[src/rtl/multi_switch_toggle.sv]
// Multi-channel switch front end: sync, debounce, edge detect, LED toggle.
// Optional long-press detection enabled by defining LONG_PRESS_EN.
module multi_switch_toggle #(
   parameter int NUM_CH          = 4,
   parameter int DEBOUNCE_CYCLES = 250000,
   parameter int EDGE_MODE       = 0,
   parameter int LONG_CYCLES     = 25000000
) (
   input  logic              clk,
   input  logic              rst_n,
   input  logic [NUM_CH-1:0] sw_in,
   input  logic              clr_in,
   output logic [NUM_CH-1:0] sw_stable,
   output logic [NUM_CH-1:0] edge_pulse,
   output logic [NUM_CH-1:0] led_out,
   output logic [NUM_CH-1:0] long_pulse
);

   localparam int CW = $clog2(DEBOUNCE_CYCLES + 1);
   localparam logic [CW-1:0] CNT_LAST = CW'(DEBOUNCE_CYCLES - 1);

   if (NUM_CH < 1) begin : g_bad_ch
      $error("NUM_CH must be >= 1");
   end
   if (DEBOUNCE_CYCLES < 1) begin : g_bad_db
      $error("DEBOUNCE_CYCLES must be >= 1");
   end
   if (LONG_CYCLES < 1) begin : g_bad_long
      $error("LONG_CYCLES must be >= 1");
   end
   if (EDGE_MODE < 0 || EDGE_MODE > 2) begin : g_bad_mode
      $error("EDGE_MODE must be 0, 1 or 2");
   end

   logic [NUM_CH-1:0] s1;
   logic [NUM_CH-1:0] s2;
   logic [NUM_CH-1:0] stable_q;
   logic [NUM_CH-1:0] rise;
   logic [NUM_CH-1:0] fall;
   logic [NUM_CH-1:0] trig;
   logic [NUM_CH-1:0] keep_fall;
   logic [CW-1:0]     cnt [NUM_CH];

   always_ff @(posedge clk or negedge rst_n) begin
      if (!rst_n) begin
         s1 <= '0;
         s2 <= '0;
      end else begin
         s1 <= sw_in;
         s2 <= s1;
      end
   end

   // A change is accepted only after DEBOUNCE_CYCLES consecutive differing samples.
   always_ff @(posedge clk or negedge rst_n) begin
      if (!rst_n) begin
         sw_stable <= '0;
         for (int i = 0; i < NUM_CH; i++) cnt[i] <= '0;
      end else begin
         for (int i = 0; i < NUM_CH; i++) begin
            if (s2[i] == sw_stable[i]) begin
               cnt[i] <= '0;
            end else if (cnt[i] == CNT_LAST) begin
               sw_stable[i] <= s2[i];
               cnt[i]       <= '0;
            end else begin
               cnt[i] <= cnt[i] + 1'b1;
            end
         end
      end
   end

   assign rise = sw_stable & ~stable_q;
   assign fall = ~sw_stable & stable_q;

   if (EDGE_MODE == 0) begin : g_mode_rel
      assign trig = fall & keep_fall;
   end else if (EDGE_MODE == 1) begin : g_mode_press
      assign trig = rise;
   end else begin : g_mode_both
      assign trig = rise | (fall & keep_fall);
   end

   always_ff @(posedge clk or negedge rst_n) begin
      if (!rst_n) begin
         stable_q   <= '0;
         edge_pulse <= '0;
         led_out    <= '0;
      end else begin
         stable_q   <= sw_stable;
         edge_pulse <= trig;
         led_out    <= clr_in ? '0 : (led_out ^ trig);
      end
   end

`ifdef LONG_PRESS_EN
   localparam int LW = $clog2(LONG_CYCLES + 1);
   localparam logic [LW-1:0] LONG_MAX  = LW'(LONG_CYCLES);
   localparam logic [LW-1:0] LONG_LAST = LW'(LONG_CYCLES - 1);

   logic [LW-1:0] hold [NUM_CH];

   // Hold counter saturates at LONG_MAX so each press yields one pulse.
   always_ff @(posedge clk or negedge rst_n) begin
      if (!rst_n) begin
         long_pulse <= '0;
         for (int i = 0; i < NUM_CH; i++) hold[i] <= '0;
      end else begin
         for (int i = 0; i < NUM_CH; i++) begin
            if (!sw_stable[i]) begin
               hold[i]       <= '0;
               long_pulse[i] <= 1'b0;
            end else if (hold[i] == LONG_LAST) begin
               hold[i]       <= LONG_MAX;
               long_pulse[i] <= 1'b1;
            end else begin
               long_pulse[i] <= 1'b0;
               if (hold[i] != LONG_MAX) hold[i] <= hold[i] + 1'b1;
            end
         end
      end
   end

   always_comb begin
      keep_fall = '1;
      for (int i = 0; i < NUM_CH; i++) keep_fall[i] = (hold[i] != LONG_MAX);
   end
`else
   assign long_pulse = '0;
   assign keep_fall  = '1;
`endif

endmodule

[config.mk]
export PLATFORM = asap7
export DESIGN_NAME = multi_switch_toggle
export DESIGN_NICKNAME = d
export VERILOG_FILES = /design/src/rtl/multi_switch_toggle.sv
export SDC_FILE = /design/constraint.sdc
export NUM_CORES = 1
export LEC_CHECK = 0
export BUFFER_PORTS_ARGS = -buffer_cell BUFx2_ASAP7_75t_R
export CORE_MARGIN = 1
export CORE_UTILIZATION = 63
export CORNER = BC
export CTS_BUF_LIST = BUFx4_ASAP7_75t_R BUFx8_ASAP7_75t_R
export CTS_CLUSTER_DIAMETER = 20
export DETAILED_ROUTE_END_ITERATION = 10
export GPL_ROUTABILITY_DRIVEN = 0
export PLACE_DENSITY = 0.83
export SYNTH_ARGS = -nofsm -noshare
export SYNTH_HDL_FRONTEND = slang
export SYNTH_SLANG_ARGS = --single-unit
[constraint.sdc]
# times in ps, capacitances in fF
create_clock -name clk -period 230 [get_ports clk]
set_clock_uncertainty 5 [all_clocks]
set_input_delay 11.5 -clock clk [delete_from_list [all_inputs] [get_ports clk]]
set_output_delay 11.5 -clock clk [all_outputs]
set_load 0.5 [all_outputs]
-- Word-level counts from Yosys, hierarchy flattened
Cells that the tools add are included.
- flip-flop bits (word level): 96
- input port bits: 7
- output and inout bits: 16
- logic and storage cells: 45
- add/subtract/negate cells: 4
- eq/ne operators: 8
- multiplexer cells: 9
- bitwise logic cells: 7
- reductions and logical operators: 4
- operators with widths (kind ; number):
    two-way mux 18 bit ; 8
    adder 18 x 1 -> 18 bit (second input constant) ; 4
    == test 18 bit (second input constant) ; 4
    AND reduction 2 bit ; 4
    bitwise AND 4 bit ; 1
    == test 1 bit ; 4
    two-way mux 4 bit ; 1
    inverter 1 bit ; 4
    inverter 4 bit ; 1
    XOR 4 bit ; 1

-- Depth between registers and ports, before layout
Gate-level depths: netlist (run 1).
- word-level depth: 4
- depth in mapped cells: 6
- gate-level depth less buffers: 4

-- Worst setup path before layout (run 1)
OpenSTA, ideal clock, no wires.
- path type: flip-flop to flip-flop
- start point: reg cnt[36] (netlist name)
- end point: reg cnt[48] (netlist name)
- setup time: 14.6 ps
- arrival time: 185.3 ps
- data required time: 210.4 ps
- path slack: 25.1 ps
- stages on the path, launching flop included: 6
- buffers on the path: 1
- period minus slack after synthesis: 204.9 ps
- path through: DFFASRHQNx1 OR5x1 BUFx3 OR5x1 XOR2x2 AND2x2
- longest elaborated chain between the ends: 3
- elaborated cells between the ends (all ways): 4
- those cells by class: add/sub (1); eq/ne (1); mux (2)
- RTL lines (what ; RTL line ; text):
    from (decl) ; 42 ; logic [CW-1:0] cnt [NUM_CH];
    from (signal, indexed assignment) ; 67 ; cnt[i] <= cnt[i] + 1'b1;
    adder 18 x 1 -> 18 bit or == test 18 bit (tied branches) ; 67, 63 ;
    two-way mux 18 bit (*) ; 63 ; end else if (cnt[i] == CNT_LAST) begin
    two-way mux 18 bit (*) ; 61 ; if (s2[i] == sw_stable[i]) begin
Mark *: on every way between the ends. The rest lies on a longest branch, timed or not.
A chain may end at the register's enable or synchronous reset.

-- Worst setup path in the final report (run 1)
- start point: reg cnt[54] (netlist name)
- end point: reg cnt[66] (netlist name)
Same word-level chain as after synthesis.

==> results of run 1 <==
per-layer routing:
metal	track usage [%]	up-vias	routed length [um]
M3	18.4	248	562
M4	1.79	20	104
M2	21.3	2471	391
M7	0	-	0
M5	2.78	0	21
M1	-	1656	-
M6	0	0	0
critical path: stages (launching register included):
cell         delay, ps
DFFASRHQNx1         59
OR5x1               54
OR5x1               45
XOR2x2              28
AND2x2              14
area by class of cell:
type / instances / area (um2)
Clock buffer: 13 / 1.62
Clock inverter: 3 / 0.277
Fill cell: 527 / 26.8
Inverter: 32 / 1.40
Multi-Input combinational cell: 274 / 28.9
Sequential cell: 96 / 36.4
Tap cell: 76 / 2.22
Tie cell: 100 / 4.37
Timing Repair Buffer: 56 / 4.34
metrics by stage:
| stage | worst slack [ps] | area, um2 | hold WS [ps] | total power [mW] |
|---|---|---|---|---|
| floorplan | 25.1 | 72.6 | -10.4 | 0.436 |
| global placement | 18.5 | 75.9 | 7.57 | 0.456 |
| detailed placement | 16.1 | 75.9 | 7.61 | 0.457 |
| CTS | 12.4 | 79.5 | 0.0298 | 0.852 |
| global route | 8.89 | 79.6 | 0.461 | 0.874 |
| finish | 14.1 | 79.6 | 2.09 | 0.849 |
flip-flops by register name, summed over array words and instances, names as in the netlist:
register,cells
cnt,72
edge_pulse,4
led_out,4
s1,4
s2,4
stable_q,4
sw_stable,4
Yosys cell counts:
master       instances
XNOR2x2              6
NOR3x1               7
OA31x2               2
NOR2x1              15
TIELOx1              1
OR3x4                2
NAND2x1             38
OAI21x1             21
AND2x2              16
XOR2x2              14
INVx1               32
TIEHIx1              1
NAND3x1              2
OR2x2                5
AOI21x1              3
BUFx2               18
AO31x2               3
OA21x2               7
OR5x1                8
OR2x4                4
OR3x1               22
AND4x1               2
DFFASRHQNx1         96
AO21x1               4
BUFx3                2
AND3x1              47
OR4x1               31
OR4x2                6
OA211x2              9
power groups by stage:
| stage | combinational [mW] | clock [mW] | sequential, mW |
|---|---|---|---|
| finish | 0.0750 | 0.395 | 0.380 |
| global route | 0.0792 | 0.415 | 0.380 |
| CTS | 0.0737 | 0.398 | 0.380 |
| detailed placement | 0.0653 | 0 | 0.392 |
| global placement | 0.0646 | 0 | 0.391 |
| floorplan | 0.0438 | 0 | 0.393 |
logic make-up (layout without fill, tap and decap cells):
logic type,count (synthesis),in the layout
compound gates,49,49
xor+xnor,20,20
other cells,2,100
flops,96,96
buf+inv,52,104
simple gates,205,205
how the worst max path moves through the flow:
stage | from | to | depth (start not counted)
after global placement | cnt[54] | cnt[66] | 4
after global routing | cnt[54] | cnt[66] | 4
after CTS | cnt[54] | cnt[66] | 4
final | cnt[54] | cnt[66] | 4
after detailed placement | cnt[54] | cnt[66] | 4
after floorplan | cnt[36] | cnt[48] | 5
timing repair:
action | CTS | global route
endpoints found under the hold margin | 25 | 11
endpoints found under the setup margin | 0 | 0
gates resized for setup | 0 | 0
hold buffers | 23 | 1
==> metrics.md, run 1 <==
| Metric | Value |
|---|---|
| Headroom to the max-slew limit | `71.2%` |
| Worst voltage drop across the vdd grid | `6.43 mV` |
| Synthesized-area fraction occupied by xor and xnor cells | `4.70%` |
| Fmax | `4.63 GHz` |
| Cell taking the most area after synthesis | `DFFASRHQNx1` |
| Post-CTS setup buffers | `0` |
| Path depth of the worst reg2reg path | `4` |
| Critical path peak fanout | `8` |
| Ratio of routed vias to standard cells | `6.76` |
| Highest-count cells in the layout ignoring fill and taps | `DFFASRHQNx1 (96), TIEHIx1 (96), AND3x1 (47), BUFx2 (42), NAND2x1 (38)` |
| Synthesis-to-finish area growth | `16.5%` |
| Combinational share of power | `8.8%` |
| Arrival time at the worst endpoint | `248 ps` |
| Leakage component of the power | `34.9 nW` |
| Proportion of netlist area held by the largest area contributor | `53.3%` |
| Wire length of the first global-routing pass | `1810 um` |
| Maximum number of pins on one net before global-route repair | `50` |
| Final setup violating endpoints | `0` |
| Pwr dens | `10700 nW/um2` |
| Area of the die | `154 um2` |
| Number of vias in the routed layout | `4395` |
| Count of cells along the worst hold path | `5` |
| Type of element launching the critical path | `flop` |
| Floorplan die width | `12.4 um` |
| DRC | `0` |
| Largest cells by area after synthesis | `DFFASRHQNx1 (53%), AND3x1 (6.0%), NAND2x1 (4.9%)` |
| Clock Tree Buf Depth | `2` |
| Crit. End Element | `flop` |
| RSZ-0062 raised after global routing | `no` |
| Vertical extent of the die | `12.4 um` |
| CP Class | `flop to flop` |
| Iteration count of the initial detailed-routing pass | `3` |
| Fin util | `74.8%` |
| Worst reg-to-reg setup slack | `14 ps` |
| Cell internal power dissipation | `0.580 mW` |
| Synthesized area per cell | `0.161 um2` |
| Crit path time final | `216 ps` |
| CTS sink count | `96` |
| Post-Synthesis Cell Area | `68.3 um2` |
| Total negative slack | `0 ps` |
| DRC marker count from the first detailed-route iteration | `94` |
| Path type of the worst min-delay path | `input port to flop` |
| HPWL after DPL | `762 um` |
| Instance count after placement with tap cells included | `610` |
| Final cell count without fillers | `650` |
| Initial core utilization | `64.2%` |
| Synth Warn # | `1` |
| Number of buffers inserted by port buffering | `18` |
| Largest family of logic cells by synthesized area | `simple AND/OR/NAND/NOR gates` |
| Worst slew pin tran | `92.2 ps` |
| Fraction of the mapped netlist area in adder cells | `0%` |
| Synthesized instance count | `424` |
| Synthesized-area fraction occupied by ao, oa, aoi and oai cells | `8.86%` |
| Placement row count | `38` |
| Post-route fraction of the period consumed by the critical path | `93.9%` |
| Clock root buffer | `BUFx4` |
| Worst reg2reg path startpoint | `cnt[54]` |
| Total I/O pin count | `23` |
| Capture instance of the worst register-to-register path | `cnt[66]` |
| Hold-critical path endpoint | `s1[1]` |
| Area fraction in and, or, nand and nor cells after synthesis | `28.8%` |
| Library cells used by synthesis | `29` |
| Hold wc startpoint | `sw_in[1]` |
| Overall Global Routing Usage | `8.99%` |
| Count of max-cap constraint violations | `0` |
| CTS buffer count | `9` |
| Ratio of cells with drive above 1 in the final layout | `25.4%` |
| Switching part of the total | `31.7%` |
| Clock slew at reported path FFs | `21 ps` |
| Final Net Count | `576` |
| Antenna fix cells | `0` |
| Net Sw Power | `0.269 mW` |
| Required time at the worst-slack endpoint | `262 ps` |
| Run status | `finished clean` |
| Final WL | `1080 um` |
| Clock network power share | `46.5%` |
| TritonCTS clock tree | `built` |
| Antenna-violating nets left | `0` |
| Vias in the first global route | `3964` |
| Count of final max-slew check failures | `0` |
| Std-Cell Core Area | `106 um2` |
| Register bit total from synthesis | `96` |
| Share of synthesized area occupied by flip-flops and latches | `53.3%` |
| Routed length per instance | `1.66 um` |
| Count of H-tree levels built during CTS | `3` |
| Proportion of power drawn by flip-flops and latches | `44.7%` |
| Skew-Pair Late Insertion Delay | `50 ps` |
| Number of hold-slack violations in the final timing report | `0` |
| GR Overflow Total | `0` |
Power figures use the tool's default switching activity.
==> run 2, diff against run 1 <==
==> config.mk (replaced) <==
export PLATFORM = asap7
export DESIGN_NAME = multi_switch_toggle
export DESIGN_NICKNAME = d
export VERILOG_FILES = /design/src/rtl/multi_switch_toggle.sv
export SDC_FILE = /design/constraint.sdc
export NUM_CORES = 1
export LEC_CHECK = 0
export CORE_MARGIN = 1
export CORE_UTILIZATION = 65
export CORNER = BC
export CTS_BUF_LIST = BUFx4_ASAP7_75t_R BUFx8_ASAP7_75t_R
export CTS_CLUSTER_DIAMETER = 20
export DETAILED_ROUTE_END_ITERATION = 10
export DONT_BUFFER_PORTS = 1
export GPL_ROUTABILITY_DRIVEN = 0
export PLACE_DENSITY = 0.84
export SYNTH_ARGS = -nofsm -noshare
export SYNTH_HDL_FRONTEND = slang
export SYNTH_SLANG_ARGS = --single-unit
==> run 2 against run 1 <==
  * Fmax shrank 0.52%
  * Combinational power grew 2%
  * Hold slack gained 1.7 ps
  * Critical path depth is the same
  * Global-route usage grew 0.40 points
  * Count of clock-buffer cells in the layout shrank 3
  * Cell count shrank 2.2%
  * First-iteration DRC count grew 110%
  * Non-clock buffer count shrank 12
  * Clock power shrank 17%
  * Total power shrank 7.6%
  * Critical endpoint is now cnt[48]
  * Largest cell class unchanged
  * Highest routed layer unchanged
==> metrics.md, run 2 (synthesis results as in run 1) <==
| Metric | Value |
|---|---|
| Run status | `finished clean` |
| Pwr dens | `10000 nW/um2` |
| Crit path time final | `217 ps` |
| Crit. End Element | `flop` |
| Clock Tree Buf Depth | `2` |
| Number of vias in the routed layout | `4367` |
| Leakage component of the power | `33.8 nW` |
| Headroom to the max-slew limit | `1.09%` |
| Ratio of cells with drive above 1 in the final layout | `23.8%` |
| Final WL | `1100 um` |
| Worst reg-to-reg setup slack | `13 ps` |
| Master of the slowest instance on the critical path | `DFFASRHQNx1` |
| CTS sink count | `96` |
| Antenna fix cells | `0` |
| Longest individual stage delay on the worst path | `57 ps` |
| Worst voltage drop across the vdd grid | `4.24 mV` |
| Final setup violating endpoints | `0` |
| Synthesis-to-finish area growth | `14.6%` |
| HPWL after DPL | `749 um` |
| Worst reg2reg path startpoint | `cnt[37]` |
| Capture instance of the worst register-to-register path | `cnt[48]` |
| Skew-Pair Late Insertion Delay | `49 ps` |
| Type of element launching the critical path | `flop` |
| GR Overflow Total | `0` |
| Number of flip-flops in the largest register | `72` |
| Hold wc startpoint | `sw_in[1]` |
| Clock slew at reported path FFs | `21 ps` |
| Post-route fraction of the period consumed by the critical path | `94.3%` |
| Hold-critical path endpoint | `s1[1]` |
| Vertical extent of the die | `12.3 um` |
| Number of hold-slack violations in the final timing report | `0` |
| Count of cells along the worst hold path | `5` |
| Post-route worst setup slack | `13.0 ps` |
| Total Power Consumption | `0.785 mW` |
| Count of final max-slew check failures | `0` |
| Area of the die | `150 um2` |
| Antenna-violating nets left | `0` |
| Critical path peak fanout | `8` |
| Worst slew pin tran | `317 ps` |
| DRC marker count from the first detailed-route iteration | `199` |
| Largest Register | `cnt` |
| Cell with the most instances on the worst path | `OR5x1` |
| Highest-count cells in the layout ignoring fill and taps | `DFFASRHQNx1 (96), TIEHIx1 (96), AND3x1 (47), NAND2x1 (38), INVx1 (32)` |
| Routed length per instance | `1.72 um` |
| Vias in the first global route | `4143` |
| Maximum number of pins on one net before global-route repair | `97` |
| Final Hold Slack | `3.76 ps` |
| Fmax | `4.61 GHz` |
| Placement row count | `37` |
| Setup Slack @ Placement | `18.2 ps` |
| Floorplan die width | `12.3 um` |
| Wire length of the first global-routing pass | `1870 um` |
| Required time at the worst-slack endpoint | `260 ps` |
| Overall Global Routing Usage | `9.39%` |
| Count of max-cap constraint violations | `0` |
| Cells traversed along the worst timing path | `OR5x1 > OR5x1 > XOR2x2 > AND2x2` |
| Path type of the worst min-delay path | `input port to flop` |
| Iteration count of the initial detailed-routing pass | `4` |
| Total I/O pin count | `23` |
| Fill cell instance count of the final layout | `492` |
| Ratio of routed vias to standard cells | `6.87` |
| CTS buffer count | `9` |
| Number of buffers inserted by port buffering | `0` |
| Count of H-tree levels built during CTS | `3` |
| Std-Cell Core Area | `102 um2` |
| CP Class | `flop to flop` |
| TritonCTS clock tree | `built` |
| RSZ-0062 raised after global routing | `no` |
| Clock root buffer | `BUFx4` |
| Final Net Count | `564` |
| Arrival time at the worst endpoint | `247 ps` |
| DRC | `0` |
| Initial core utilization | `67.0%` |
| Total negative slack | `0 ps` |
| Path depth of the worst reg2reg path | `4` |
run 2: timing repair:
item / CTS / global route
setup buffers: 0 / 0
hold endpoints to repair: 104 / 1
hold buffers: 30 / 1
run 2: worst max-delay path by stage:
stage	startpoint	to	slack, ps	cells past startpoint
after floorplan	cnt[36]	cnt[48]	25	5
after global placement	cnt[37]	cnt[48]	21	4
after detailed placement	cnt[37]	cnt[48]	18	4
after CTS	cnt[37]	cnt[48]	14	4
after global routing	cnt[37]	cnt[48]	9	4
final	cnt[37]	cnt[48]	13	4
run 2: power breakdown:
| group | switching (mW) | internal [mW] | leakage (nW) |
|---|---|---|---|
| sequential | 0.00897 | 0.370 | 9.78 |
| combinational | 0.0474 | 0.0292 | 22.9 |
| clock | 0.212 | 0.117 | 1.04 |
| total | 0.268 | 0.516 | 33.8 |
run 2: layout make-up:
class | instances | area [um2] | area share [%]
Sequential cell | 96 | 36.4 | 46.5
Multi-Input combinational cell | 274 | 28.9 | 37.0
Clock inverter | 6 | 0.423 | 0.540
Inverter | 32 | 1.40 | 1.79
Clock buffer | 10 | 1.02 | 1.30
Tap cell | 74 | 2.16 | 2.76
Tie cell | 100 | 4.37 | 5.59
Timing Repair Buffer | 44 | 3.60 | 4.60
run 2: per-layer routing:
metal  routed length, um  GRT usage, %  vias up
M1                     -             -     1632
M2                   374          21.4     2466
M3                   595          20.0      242
M4                   101          1.98       27
M5                    26          2.60        0
M6                     0             0        0
M7                     0             0        -
run 2: worst max-delay path: cells and delay by family, from the launching register on:
| family | cells | cell delay, ps |
|---|---|---|
| and+or+nand+nor | 3 | 113 |
| xor gates and xnor gates | 1 | 28 |
| DFF | 1 | 57 |
run 2: metrics by stage:
step | util (%) | instance area [um2] | instances
global route | 76.8 | 78.3 | 636
global placement | 73.0 | 74.4 | 589
floorplan | - | 72.6 | 522
finish | 76.8 | 78.3 | 636
CTS | 76.7 | 78.2 | 635
detailed placement | 73.0 | 74.4 | 589
==> run 3, diff against run 2 <==
--- a/config.mk
+++ b/config.mk
@@ -6,14 +6,13 @@
 export NUM_CORES = 1
 export LEC_CHECK = 0
 export CORE_MARGIN = 1
-export CORE_UTILIZATION = 65
+export CORE_UTILIZATION = 40
 export CORNER = BC
 export CTS_BUF_LIST = BUFx4_ASAP7_75t_R BUFx8_ASAP7_75t_R
 export CTS_CLUSTER_DIAMETER = 20
 export DETAILED_ROUTE_END_ITERATION = 10
 export DONT_BUFFER_PORTS = 1
 export GPL_ROUTABILITY_DRIVEN = 0
-export PLACE_DENSITY = 0.84
 export SYNTH_ARGS = -nofsm -noshare
 export SYNTH_HDL_FRONTEND = slang
 export SYNTH_SLANG_ARGS = --single-unit
==> run 3 against run 2 <==
  * The run now ends with negative hold slack unresolved
  * Wire length increased by 0.46%
  * Fmax increased by 4.0%
  * Register-to-register slack improved by 8 ps
  * Design area increased by 1.6%
  * Total power increased by 2.9%
  * Worst setup slack improved by 8.3 ps
  * Critical endpoint is now cnt[7]
  * Clock power increased by 7.0%
==> metrics.md, run 3 (synthesis results as in run 1) <==
| Metric | Value |
|---|---|
| Ratio of routed vias to standard cells | `6.57` |
| Worst setup startpoint | `cnt[1]` |
| Final WL | `1100 um` |
| Leakage component of the power | `34.5 nW` |
| Count of H-tree levels built during CTS | `3` |
| Overall Global Routing Usage | `6.16%` |
| Synthesis-to-finish area growth | `16.5%` |
| TritonCTS clock tree | `built` |
| Floorplan die width | `15.1 um` |
| Instance area after placement | `75.3 um2` |
| Path depth of the worst reg2reg path | `5` |
| HPWL after DPL | `753 um` |
| Post-route fraction of the period consumed by the critical path | `90.7%` |
| CTS sink count | `96` |
| Std-Cell Core Area | `169 um2` |
| Routed length per instance | `1.66 um` |
| Final Hold Slack | `-5.10 ps` |
| Required time at the worst-slack endpoint | `261 ps` |
| Total negative slack | `0 ps` |
| Vertical extent of the die | `15.1 um` |
| Clock Tree Buf Depth | `2` |
| Largest Register | `cnt` |
| Count of final max-slew check failures | `0` |
| Endpoint of the worst setup timing path | `cnt[7]` |
| Path type of the worst min-delay path | `input port to asynchronous set/reset pin` |
| M3 Wirelength | `561 um` |
| Violations in the final reports | `negative hold slack` |
| Area of the die | `227 um2` |
| Capture instance of the worst register-to-register path | `cnt[7]` |
| RSZ-0062 raised after global routing | `no` |
| Total I/O pin count | `23` |
| Wire length of the first global-routing pass | `1840 um` |
| Worst reg-to-reg setup slack | `21 ps` |
| Headroom to the max-slew limit | `30.1%` |
| M2 WL | `450 um` |
| Worst slew pin tran | `224 ps` |
| Fmax | `4.79 GHz` |
| CP Class | `flop to flop` |
| Antenna fix cells | `0` |
| Maximum number of pins on one net before global-route repair | `97` |
| Top routing layer in use | `M5` |
| Total M4 wirelength after detailed routing | `61 um` |
| Setup Slack @ Placement | `25.1 ps` |
| Antenna-violating nets left | `0` |
| Critical path peak fanout | `11` |
| GR Overflow Total | `0` |
| Number of buffers inserted by port buffering | `0` |
| Placement row count | `48` |
| Clock root buffer | `BUFx4` |
| Count of max-cap constraint violations | `0` |
| Crit path time final | `209 ps` |
| Crit. End Element | `flop` |
| Type of element launching the critical path | `flop` |
| DRC | `0` |
| Vias in the first global route | `4064` |
| Number of flip-flops in the largest register | `72` |
| Post-CTS setup buffers | `0` |
| Worst reg2reg path startpoint | `cnt[1]` |
| Final Net Count | `570` |
| Post-route worst setup slack | `21.3 ps` |
| Highest-count cells in the layout ignoring fill and taps | `DFFASRHQNx1 (96), TIEHIx1 (96), AND3x1 (47), NAND2x1 (38)` |
| Run status | `complete, but fails checks` |
| CTS buffer count | `9` |
| Skew-Pair Late Insertion Delay | `50 ps` |
| Iteration count of the initial detailed-routing pass | `2` |
| Worst voltage drop across the vdd grid | `2.80 mV` |
| Count of hold buffers inserted by post-cts repair | `34` |
| Ratio of cells with drive above 1 in the final layout | `24.6%` |
| Final standard cell area without fillers | `79.6 um2` |
| Number of vias in the routed layout | `4365` |
| Pwr dens | `10100 nW/um2` |
| Arrival time at the worst endpoint | `240 ps` |
| Number of hold-slack violations in the final timing report | `2` |
| Initial core utilization | `40.5%` |
| Clock slew at reported path FFs | `22 ps` |
| Final setup violating endpoints | `0` |
| DRC marker count from the first detailed-route iteration | `173` |
[run 3: layout make-up]
class	instances	area (um2)
flip-flops and latches	96	36.4
clock inverters	5	0.379
fillers	871	89.1
repair buffers	50	4.08
inverters	32	1.40
tie cells	100	4.37
clock buffers	11	1.20
multi-input cells	274	28.9
well taps	96	2.80
[run 3: power by group]
part / internal (mW) / switching [mW] / leakage (nW)
clock network: 0.135 / 0.216 / 1.17
logic: 0.0301 / 0.0471 / 23.5
registers: 0.370 / 0.00856 / 9.78
[run 3: per-layer routing]
layer	vias up	track usage, %
M4	28	1.55
M7	-	0
M5	0	2.34
M6	0	0
M2	2550	14.3
M3	143	12.1
M1	1644	-
[run 3: how the worst min path moves through the flow]
stage	endpoint	slack, ps
finish	cnt[5]	-5
global route	cnt[6]	3
CTS	led_out[2]	6
detailed placement	s1[2]	-3
global placement	s1[1]	-3
floorplan	cnt[0]	-10
[run 3: critical path: stages, from the launching register on]
cell and delay (ps):
DFFASRHQNx1 55, OR4x1 44, BUFx3 28, OR4x1 33
NAND2x1 9, OA211x2 20
[run 3: stage by stage]
| step | hold slack, ps | total power, mW | utilization [%] | cells |
|---|---|---|---|---|
| after floorplan | -10.4 | 0.436 | - | 522 |
| final | -5.10 | 0.807 | 47.2 | 664 |
| after CTS | 6.08 | 0.814 | 47.2 | 664 |
| after detailed placement | -3.42 | 0.441 | 44.6 | 614 |
| after global routing | 3.23 | 0.836 | 47.2 | 664 |
| after global placement | -3.43 | 0.441 | 44.6 | 614 |
